--- src/rtl/deserializer.sv ---
// Serial-to-parallel converter: gathers DATA_W qualified serial bits into one
// parallel word and strobes deser_data_val_o for one cycle per completed word.
// Bit order is MSB-first unless DESERIALIZER_LSB_FIRST_EN is defined, in which
// case the first received bit lands in deser_data_o[0].
module deserializer #(
   parameter int unsigned DATA_W = 16
) (
   input  logic              clk_i,
   input  logic              srst_i,
   input  logic              data_i,
   input  logic              data_val_i,
   output logic [DATA_W-1:0] deser_data_o,
   output logic              deser_data_val_o
);

   localparam int unsigned CNT_W   = (DATA_W > 1) ? $clog2(DATA_W) : 1;
   localparam int unsigned SHIFT_W = DATA_W - 1;

   // Only DATA_W-1 bits of history are kept; the final bit is merged straight
   // into the output word on the completing edge.
   logic [CNT_W-1:0]   r_cnt;
   logic [SHIFT_W-1:0] r_shift;
   logic [DATA_W-1:0]  r_data;
   logic               r_data_val;

   logic [CNT_W-1:0]   w_cnt_nxt;
   logic [SHIFT_W-1:0] w_shift_nxt;
   logic [DATA_W-1:0]  w_word;
   logic [DATA_W-1:0]  w_data_nxt;
   logic               w_data_val_nxt;
   logic               w_last_bit;

   // Candidate word formed by merging the incoming bit with the history.
   always_comb begin
      w_word = '0;
`ifdef DESERIALIZER_LSB_FIRST_EN
      w_word = {data_i, r_shift};
`else
      w_word = {r_shift, data_i};
`endif
   end

   // Next-state for counter, history, output word and strobe.
   always_comb begin
      w_cnt_nxt      = r_cnt;
      w_shift_nxt    = r_shift;
      w_data_nxt     = r_data;
      w_data_val_nxt = 1'b0;
      w_last_bit     = (r_cnt == CNT_W'(DATA_W - 1));

      if (data_val_i) begin
`ifdef DESERIALIZER_LSB_FIRST_EN
         w_shift_nxt = w_word[DATA_W-1:1];
`else
         w_shift_nxt = w_word[DATA_W-2:0];
`endif
         if (w_last_bit) begin
            w_cnt_nxt      = '0;
            w_data_nxt     = w_word;
            w_data_val_nxt = 1'b1;
         end else begin
            w_cnt_nxt = r_cnt + CNT_W'(1);
         end
      end
   end

   // State registers with synchronous reset taking priority over input.
   always_ff @(posedge clk_i) begin
      if (srst_i) begin
         r_cnt      <= '0;
         r_shift    <= '0;
         r_data     <= '0;
         r_data_val <= 1'b0;
      end else begin
         r_cnt      <= w_cnt_nxt;
         r_shift    <= w_shift_nxt;
         r_data     <= w_data_nxt;
         r_data_val <= w_data_val_nxt;
      end
   end

   assign deser_data_o     = r_data;
   assign deser_data_val_o = r_data_val;

endmodule

--- config.mk ---
export PLATFORM = asap7
export DESIGN_NAME = deserializer
export DESIGN_NICKNAME = d
export VERILOG_FILES = /design/src/rtl/deserializer.sv
export SDC_FILE = /design/constraint.sdc
export NUM_CORES = 1
export LEC_CHECK = 0
export BUFFER_PORTS_ARGS = -buffer_cell BUFx4_ASAP7_75t_R
export CELL_PAD_IN_SITES_DETAIL_PLACEMENT = 0
export CELL_PAD_IN_SITES_GLOBAL_PLACEMENT = 1
export CORE_MARGIN = 0.75
export CORE_UTILIZATION = 45
export CORNER = TC
export DETAILED_ROUTE_END_ITERATION = 10
export HOLD_SLACK_MARGIN = 3.0
export PLACE_DENSITY_LB_ADDON = 0.1
export SYNTH_ARGS = -nofsm -noshare
export SYNTH_HDL_FRONTEND = slang
export SYNTH_SLANG_ARGS = --single-unit
--- constraint.sdc ---
# times in ps, capacitances in fF
create_clock -name clk_i -period 210 [get_ports clk_i]
set_input_delay 21 -clock clk_i [delete_from_list [all_inputs] [get_ports clk_i]]
set_output_delay 21 -clock clk_i [all_outputs]
set_load 10 [all_outputs]
Yosys cells after proc, flatten, opt, wreduce, memory -nomap -nowiden. Index checks and enable logic that the tools add are counted.

Input port bits: 4. Memories: 0. Bits in read-only memories: 0. Bits in latches: 0. Word-level logic and storage cells: 11. RAM bits: 0. Output and inout bits: 17. Flip-flop bits (word level): 36.

Reductions and logical operators: 2. Multiply operators: 0. Equality and inequality tests: 1. Add/subtract/negate cells: 1. Div/mod/pow operators: 0. Magnitude comparators: 0. Muxes and demuxes: 2. Shift operators: 0. Bitwise gates (word level): 1.

Operator list (number): $add A4 B1 Y4 const B (1); $eq A4 B4 Y1 const B (1); $mux W4 (1); $reduce_and A2 Y1 (1); $reduce_or A2 Y1 (1); $mux W1 (1); $not A1 Y1 (1).

Logic depth before layout (Yosys ltp). Gate-level depths: netlist of the first run.

Depth after elaboration: 2. Depth in mapped cells: 6.

Worst setup path after synthesis of the first run. OpenSTA, ideal clock, no wires.

Path kind: reg-to-reg. Start point: register r_cnt[0]. End point: register r_data[10], in the netlist deser_data_o[10]. Library setup time: 18.2 ps. Path slack: 9.9 ps. Data arrival time: 182.0 ps. Required time: 191.8 ps. Stages on the path, launching flop included: 5. Clock period less this slack: 200.1 ps. Cells stage by stage: DFFHQNx1 > INVx1 > AND4x2 > BUFx6f > AO22x2.

Cells in the longest elaborated chain, start to end: 2.

RTL lines: start: declaration (line 21) `logic [CNT_W-1:0] r_cnt;`; start signal: assignment (line 75) `r_cnt <= w_cnt_nxt;`; $eq A4 B4 Y1 (line 49) `w_last_bit = (r_cnt == CNT_W'(DATA_W - 1));`; $reduce_and A2 Y1 (no line); end signal: assignment (line 77) `r_data <= w_data_nxt;`; end: declaration (line 23) `logic [DATA_W-1:0] r_data;`.

No other way between the ends. A chain may end at the register's enable or synchronous reset.

Worst setup path after layout of the first run.
Start point: register r_cnt[0]. End point: register r_data[4], in the netlist deser_data_o[4].

Same word-level chain as after synthesis.

==> impl_metrics.yaml, run 1 <==
cts:
  htree_levels: 2
  postCtsSetupBuffers: 0
  post_cts_resized: 0
  clockBufferDepth: 2
  cts_sinks: 36
  cts_tree: "done"
  cts_made_buffers: 5
  clk_latency_ps: 52
  cts-root-buf: "BUFx2"
  clk_pin_slew_worst_paths_ps: 32
worst_setup_path:
  cp.required_ps: 249
  cp_max_fo: 17
  end_kind: "register"
  rr_startpoint: "r_cnt[0]"
  start_kind: "register"
  cp.arrival_ps: 242
  critPathKind: "reg -> reg"
  crit_start: "r_cnt[0]"
die:
  io_pins: 21
  die_area_um2: 71.5
  die_w_um: 8.46
  coreArea_um2: 46.7
  dieHeight_um: 8.46
  num_rows: 25
  initial_utilization: 0.467
final_layout:
  area_growth_pct: 18.4
  finish.utilization: 0.553
  drive_above_1_share: 0.366
  stdcell_area_um2: 25.8
  n_antenna_cell: 0
  nets: 189
placed_design:
  hpwl_um: 209
  gp_congestion: 0.498
  place_area_um2: 24.7
  port_buffers: 20
synthesis:
  yosysTopAreaCell: "DFFHQNx1"
  netlist_instances: 160
  synthTopCellsByArea: "DFFHQNx1 (48%), OA211x2 (8.0%), INVx1 (7.2%)"
  synth_cell_types: 21
  netlist.area_leader.share: 0.482
  ys_seq_area_frac: 0.482
  synth_top_flop_cell: "DFFHQNx1"
  synth-seq-cells: 36
  syn_nets: 164
  async_flop_share: 0
  synth_common_cells: "DFFHQNx1 (36), INVx1 (36), NOR2x1 (18)"
  synth_area_per_cell_um2: 0.136
  yosys_warnings: 1
  synth_area_um2: 21.8
timing:
  rsz0062_at_grt: "false"
  fmaxAchievable_ghz: 4.93
  setup_tns_ps: 0
  setup_violations: 0
  layout_min_cycle_time_ps: 203
  drv_slew: 0
  fin_skew_ps: 4.43
  fin_crit_sh: 0.967
  hold_violations: 0
  worstMarginPinSlew_ps: 62.1
  relSlewSlack: 0.806
detailed_routing:
  drcViolationCount: 0
  ant_nets: 0
  num_vias: 1277
  viasPerCell: 5.41
  totalWireLength_um: 301
  dr.pass1.iters: 2
  wire_per_inst_um: 1.28
  drt_iter0_drc: 18
worst_hold_path:
  hp-class: "in -> reg"
  holdCritStartpoint: "data_i"
power:
  p_per_area_nw_per_um2: 15400
  total_power_mw: 0.397
  peakVddDrop_mv: 4.10
  leakage_nw: 23.6
status:
  status: "finished clean"
run:
  cap_violations: 0
global_routing:
  grt_pass1_vias: 1221
  grt_pass1_wl_um: 510
  grt_max_degree: 28
  track_usage: 0.0586
  overflow: 0
==> placed cells by master, fill, tap and decap left out <==
| cell type | n |
|---|---|
| INVx1 | 36 |
| BUFx6f | 1 |
| AO31x2 | 2 |
| BUFx3 | 5 |
| INVx2 | 1 |
| AO22x1 | 6 |
| AND3x1 | 3 |
| NAND2x1 | 15 |
| BUFx4 | 20 |
| OR3x1 | 1 |
| OA211x2 | 15 |
| OR4x1 | 1 |
| XNOR2x2 | 1 |
| INVx3 | 1 |
| AND4x2 | 1 |
| BUFx24 | 1 |
| BUFx4f | 1 |
| OR5x1 | 1 |
| BUFx2 | 8 |
| AO22x2 | 10 |
| NOR2x1 | 18 |
| AO21x1 | 1 |
| AND2x2 | 1 |
| DFFHQNx1 | 36 |
==> worst max-delay path, cell delays in order (launching register included) <==
cell	delay [ps]
DFFHQNx1	70
INVx1	21
AND4x2	63
AO22x1	36
==> registers in the layout, indices dropped and copies added, names as in the netlist <==
name / count
deser_data_o: 16
r_shift: 15
r_cnt: 4
deser_data_val_o: 1
==> path summary, 6_finish.rpt <==
path                      endpoint  slack, ps  depth (start not counted)
hold / removal     deser_data_o[0]         13                          3
setup reg to reg   deser_data_o[4]          7                          3
setup / recovery   deser_data_o[4]          7                          3
hold reg to reg   deser_data_o[15]         64                          2
==> through the flow <==
| stage | worst slack (ps) | instances | hold slack (ps) |
|---|---|---|---|
| after CTS | 7.78 | 235 | 5.04 |
| after floorplan | 9.86 | 160 | 30.1 |
| after global routing | 0.156 | 236 | 8.22 |
| after detailed placement | 10.2 | 226 | 56.0 |
| after global placement | 11.5 | 226 | 55.4 |
| final | 7.00 | 236 | 12.9 |
==> logic make-up after synthesis <==
family,synth area share
AO/OA/AOI/OAI,0.209
XOR/XNOR,0.00736
buffers and inverters,0.134
flip-flops,0.482
AND/OR/NAND/NOR,0.168
==> area by class of cell <==
cell class / count / area (um2)
fillers: 266 / 20.9
flip-flops and latches: 36 / 10.5
multi-input cells: 76 / 8.37
repair buffers: 28 / 2.77
inverters: 38 / 1.71
well taps: 50 / 1.46
clock buffers: 8 / 0.991
==> repair_timing <==
item,CTS,global route
hold buffers,1,1
setup endpoints to repair,0,0
hold endpoints to repair,1,1
==> report_power, final <==
group          leakage (nW)  internal (mW)  switching, mW  total, mW
clock network          1.26         0.0846         0.0676      0.152
registers              7.99          0.209        0.00494      0.214
logic                  14.3         0.0146         0.0161     0.0308
total                  23.6          0.308         0.0886      0.397
==> per-layer routing <==
layer,vias to the layer above,track usage,wire [um]
M7,-,0,0
M2,655,0.122,129
M5,0,0.0234,9
M6,0,0,0
M1,559,-,-
M4,15,0.0294,25
M3,48,0.112,136
(Power assumes the default switching activity.)
==> inputs of run 2 (changes only) <==
--- a/config.mk
+++ b/config.mk
@@ -9,11 +9,12 @@
 export CELL_PAD_IN_SITES_DETAIL_PLACEMENT = 0
 export CELL_PAD_IN_SITES_GLOBAL_PLACEMENT = 1
 export CORE_MARGIN = 0.75
-export CORE_UTILIZATION = 45
+export CORE_UTILIZATION = 41
 export CORNER = TC
 export DETAILED_ROUTE_END_ITERATION = 10
 export HOLD_SLACK_MARGIN = 3.0
 export PLACE_DENSITY_LB_ADDON = 0.1
+export REMOVE_ABC_BUFFERS = 1
 export SYNTH_ARGS = -nofsm -noshare
 export SYNTH_HDL_FRONTEND = slang
 export SYNTH_SLANG_ARGS = --single-unit
==> constraint.sdc (replaced) <==
# times in ps, capacitances in fF
create_clock -name clk_i -period 165 [get_ports clk_i]
set_input_delay 16.5 -clock clk_i [delete_from_list [all_inputs] [get_ports clk_i]]
set_output_delay 16.5 -clock clk_i [all_outputs]
set_load 10 [all_outputs]
==> run 2 against run 1 <==
Effect of this change: the run now ends with negative setup slack unresolved; die area is 8.0% higher; maximum frequency up 3.2%; final area rose by 14%; first-iteration DRC count decreased by 33%; utilization is 2.7 points higher; sequential share of layout area fell by 5.1 points; register-to-register slack got worse by 39 ps; worst hold slack worse by 5.0 ps; critical path depth rose by 1; clock-buffer cell count is the same; global-route usage is 0.70 points higher; largest cell class unchanged; largest power group unchanged; highest routed layer unchanged.
==> impl_metrics.yaml, run 2 (synthesis gave the netlist of run 1 again) <==
die:
  die_area_um2: 77.2
  num_rows: 26
  die_w_um: 8.79
  io_pins: 21
  coreArea_um2: 50.8
  initial_utilization: 0.429
  dieHeight_um: 8.79
timing:
  fmaxAchievable_ghz: 5.08
  rsz0062_at_grt: "true"
  layout_min_cycle_time_ps: 197
  layout_setup_ws_ps: -31.7
  drv_slew: 0
  setup_tns_ps: -551
  fin_skew_ps: 4.62
  worstMarginPinSlew_ps: 59.3
  hold_violations: 0
  setup_violations: 34
  relSlewSlack: 0.815
  fin_crit_sh: 1.19
worst_setup_path:
  critPathKind: "reg -> reg"
  start_kind: "register"
  cp.arrival_ps: 248
  end_kind: "register"
  cp_max_fo: 10
  cp.required_ps: 216
power:
  peakVddDrop_mv: 5.42
  leakage_nw: 32.7
  p_per_area_nw_per_um2: 17400
final_layout:
  area_growth_pct: 35.3
  largest_register_ffs: 16
  mostFrequentLayoutCell: "DFFHQNx1"
  fillers: 289
  mostFrequentLayoutCells: "DFFHQNx1 (36), INVx1 (33), BUFx3 (32)"
  nets: 220
  regArea_um2: 10.5
  finalNonFillerCells: 269
  drive_above_1_share: 0.470
  n_antenna_cell: 0
  multi_input_area_um2: 8.49
global_routing:
  track_usage: 0.0656
  overflow: 0
  grt_pass1_wl_um: 639
  grt_max_degree: 30
  grt_pass1_vias: 1459
cts:
  cts_tree: "done"
  cts-root-buf: "BUFx2"
  clockBufferDepth: 2
  clk_pin_slew_worst_paths_ps: 36
  clk_latency_ps: 53
  cts_made_buffers: 5
  htree_levels: 2
  cts_sinks: 36
detailed_routing:
  drt_iter0_drc: 12
  route.m3.wl_um: 182
  wl_m2_um: 158
  totalWireLength_um: 372
  num_vias: 1468
  route.m4.wl_um: 20
  ant_nets: 0
  viasPerCell: 5.46
  dr.pass1.iters: 2
  wire_per_inst_um: 1.38
  drcViolationCount: 0
placed_design:
  gp_congestion: 0.491
  port_buffers: 20
  dp_cells: 236
  hpwl_um: 221
run:
  cap_violations: 0
status:
  status: "complete, but fails checks"
  violations: "negative setup slack"
worst_hold_path:
  hp-class: "in -> reg"
## run 2: report_power, final
| group | switching, mW | total, mW | internal, mW |
|---|---|---|---|
| clock network | 0.0878 | 0.195 | 0.108 |
| registers | 0.00608 | 0.272 | 0.265 |
| logic | 0.0230 | 0.0454 | 0.0224 |
## run 2: worst paths after layout
| kind | slack [ps] | from | cells past startpoint | endpoint |
|---|---|---|---|---|
| hold reg to reg | 65 | r_shift[14] | 2 | deser_data_o[15] |
| setup reg to reg | -32 | r_cnt[1] | 4 | deser_data_o[15] |
| hold / removal | 8 | srst_i | 3 | deser_data_val_o |
| setup / recovery | -32 | r_cnt[1] | 4 | deser_data_o[15] |
## run 2: routing by layer
metal / up-vias / part of all wire / track usage
M5: 0 / 0.027 / 0.0242
M1: 624 / - / -
M3: 49 / 0.49 / 0.132
M6: 0 / 0 / 0
M4: 16 / 0.054 / 0.0231
M7: - / 0 / 0
M2: 779 / 0.42 / 0.139
## run 2: layout make-up
| cell class | count | area share |
|---|---|---|
| multi-input combinational | 77 | 0.288 |
| sequential | 36 | 0.356 |
| timing repair buffer | 58 | 0.211 |
| clock buffer | 8 | 0.0336 |
| inverter | 38 | 0.0599 |
| tap | 52 | 0.0515 |
## run 2: timing repair
item | 4_1_cts | 5_1_grt
hold buffers | 1 | 2
setup buffers | 15 | 7
endpoints found under the setup margin | 37 | 37
pin swaps | 0 | 0
hold endpoints to repair | 2 | 2
cloned | 1 | 0
gates resized for setup | 37 | 4
## run 2: critical path: stages, from the launching register on
cell,delay [ps]
DFFHQNx1,62
BUFx3,25
OR5x1,50
BUFx3,29
AO22x1,28
## run 2: metrics by stage
stage          hold slack, ps  total power [mW]   util  cell area, um2  worst slack, ps
6_report                 7.94             0.512  0.580            29.5            -31.7
5_1_grt                  7.56             0.527  0.580            29.5            -33.8
4_1_cts                  4.00             0.513  0.566            28.7            -31.3
3_5_place_dp             51.0             0.326  0.501            25.5            -28.0
3_3_place_gp             50.9             0.325  0.501            25.5            -27.3
2_1_floorplan            25.6             0.306      -            20.6            -33.6
==> inputs of run 3 (changes only) <==
--- a/config.mk
+++ b/config.mk
@@ -5,7 +5,7 @@
 export SDC_FILE = /design/constraint.sdc
 export NUM_CORES = 1
 export LEC_CHECK = 0
-export BUFFER_PORTS_ARGS = -buffer_cell BUFx4_ASAP7_75t_R
+export BUFFER_PORTS_ARGS = -buffer_cell BUFx2_ASAP7_75t_R
 export CELL_PAD_IN_SITES_DETAIL_PLACEMENT = 0
 export CELL_PAD_IN_SITES_GLOBAL_PLACEMENT = 1
 export CORE_MARGIN = 0.75
==> run 3 against run 2 <==
Effect of this change: worst hold slack better by 3.1 ps; combinational power is 6.2% lower; non-clock buffer count is 3 higher; the run still ends with negative setup slack unresolved; critical path depth stayed put; global-route usage is 0.21 points lower; flip-flop and latch count stayed put; clock skew is 0.73 ps lower; sequential power hardly changed; register-to-register slack hardly changed; maximum frequency is 0.67% higher; die area stayed put.
==> impl_metrics.yaml, run 3 (synthesis gave the netlist of run 1 again) <==
worst_setup_path:
  critPathTopFamily: "flip-flops"
  critPathBufInv: 2
  cp_max_fo: 7
  critPathKind: "reg -> reg"
  cpPeakStageDelay_ps: 60
  crit_start: "r_cnt[1]"
  slowest_stage: "DFFHQNx1"
  end_kind: "register"
  path_common_cell: "BUFx3"
  cp.required_ps: 217
  start_kind: "register"
  cp.arrival_ps: 247
  path_cells: "BUFx3 -> OR5x1 -> BUFx3 -> AO22x2"
  rr_startpoint: "r_cnt[1]"
timing:
  setup_tns_ps: -502
  fin_skew_ps: 3.89
  hold_violations: 0
  layout_setup_ws_ps: -30.4
  relSlewSlack: 0.781
  fmaxAchievable_ghz: 5.12
  drv_slew: 0
  setup_violations: 34
  whs_ps: 11.0
  layout_min_cycle_time_ps: 195
  worstMarginPinSlew_ps: 70.2
  fin_crit_sh: 1.18
  rsz0062_at_grt: "true"
worst_hold_path:
  hp-class: "in -> reg"
  holdCritStartpoint: "data_i"
power:
  p_per_area_nw_per_um2: 15700
  leakage_nw: 32.8
  p_clk_frac: 0.315
  switching_share: 0.240
  switchingPower_mw: 0.110
  power_frac_comb: 0.093
  peakVddDrop_mv: 3.25
  total_power_mw: 0.459
  seqPwrFrac: 0.592
  power.internal_mw: 0.348
detailed_routing:
  drt_iter0_drc: 5
  ant_nets: 0
  totalWireLength_um: 352
  drcViolationCount: 0
  dr.pass1.iters: 2
  wire_per_inst_um: 1.30
  viasPerCell: 5.40
  num_vias: 1459
die:
  die_w_um: 8.79
  io_pins: 21
  initial_utilization: 0.429
  num_rows: 26
  die_area_um2: 77.2
  dieHeight_um: 8.79
  coreArea_um2: 50.8
global_routing:
  grt_pass1_vias: 1458
  track_usage: 0.0635
  grt_max_degree: 20
  grt_pass1_wl_um: 613
  overflow: 0
placed_design:
  port_buffers: 20
  hpwl_um: 226
  place_ws_ps: -26.8
  dp_cells: 236
  gp_congestion: 0.505
  place_area_um2: 24.8
cts:
  htree_levels: 2
  clk_latency_ps: 52
  cts_made_buffers: 5
  clk_pin_slew_worst_paths_ps: 31
  cts_tree: "done"
  clockBufferDepth: 2
  cts_sinks: 36
  cts-root-buf: "BUFx2"
run:
  cap_violations: 0
status:
  violations: "negative setup slack"
  status: "complete, but fails checks"
final_layout:
  stdcell_area_um2: 29.2
  area_growth_pct: 34.0
  nets: 222
  drive_above_1_share: 0.468
  regArea_um2: 10.5
  mostFrequentLayoutCell: "DFFHQNx1"
  finish.utilization: 0.575
  finalNonFillerCells: 270
  mostFrequentLayoutCells: "DFFHQNx1 (36), BUFx3 (35), INVx1 (34)"
  largest_register_ffs: 16
  n_antenna_cell: 0
  fillers: 292
  multi_input_area_um2: 8.37
[run 3: cell types whose count changed in the layout (fill, tap and decap cells not counted), sizes merged]
cell / previous run / this run
AND4: 2 / 1
BUF: 66 / 68
[run 3: metal layers]
| metal | routed length, um | vias up | share of wire | global-route usage |
|---|---|---|---|---|
| M1 | - | 624 | - | - |
| M2 | 144 | 776 | 0.41 | 0.128 |
| M3 | 180 | 42 | 0.51 | 0.130 |
| M4 | 18 | 17 | 0.051 | 0.0279 |
| M5 | 8 | 0 | 0.023 | 0.0225 |
| M6 | 0 | 0 | 0 | 0 |
| M7 | 0 | - | 0 | 0 |
[run 3: layout make-up]
type                    count  share of cell area
clock buffers               7              0.0220
flip-flops and latches     36               0.360
inverters                  38              0.0599
repair buffers             61               0.220
well taps                  52              0.0519
multi-input cells          76               0.287
[run 3: worst register-to-register path, stage delays in order, from the launching register on]
cell and delay [ps]:
DFFHQNx1 60, BUFx3 24, OR5x1 53, BUFx3 29, AO22x2 29
[run 3: worst paths after layout]
check	endpoint	slack [ps]	cells past startpoint
setup / recovery	deser_data_o[5]	-30	4
hold / removal	r_shift[0]	11	3
setup reg to reg	deser_data_o[5]	-30	4
hold reg to reg	deser_data_o[15]	66	2
[run 3: repair_timing]
| action | 4_1_cts | 5_1_grt |
|---|---|---|
| endpoints found under the setup margin | 36 | 37 |
| hold endpoints to repair | 2 | 1 |
| hold buffers | 2 | 1 |
| resized for setup | 52 | 4 |
| setup buffers | 15 | 10 |
| pin swaps | 1 | 4 |
[run 3: power by group through the flow]
stage	clock (mW)	combinational, mW	sequential (mW)
final	0.145	0.0426	0.271
after global routing	0.155	0.0455	0.272
after CTS	0.147	0.0428	0.271
after detailed placement	0	0.0410	0.283
after global placement	0	0.0406	0.283
after floorplan	0	0.0230	0.283
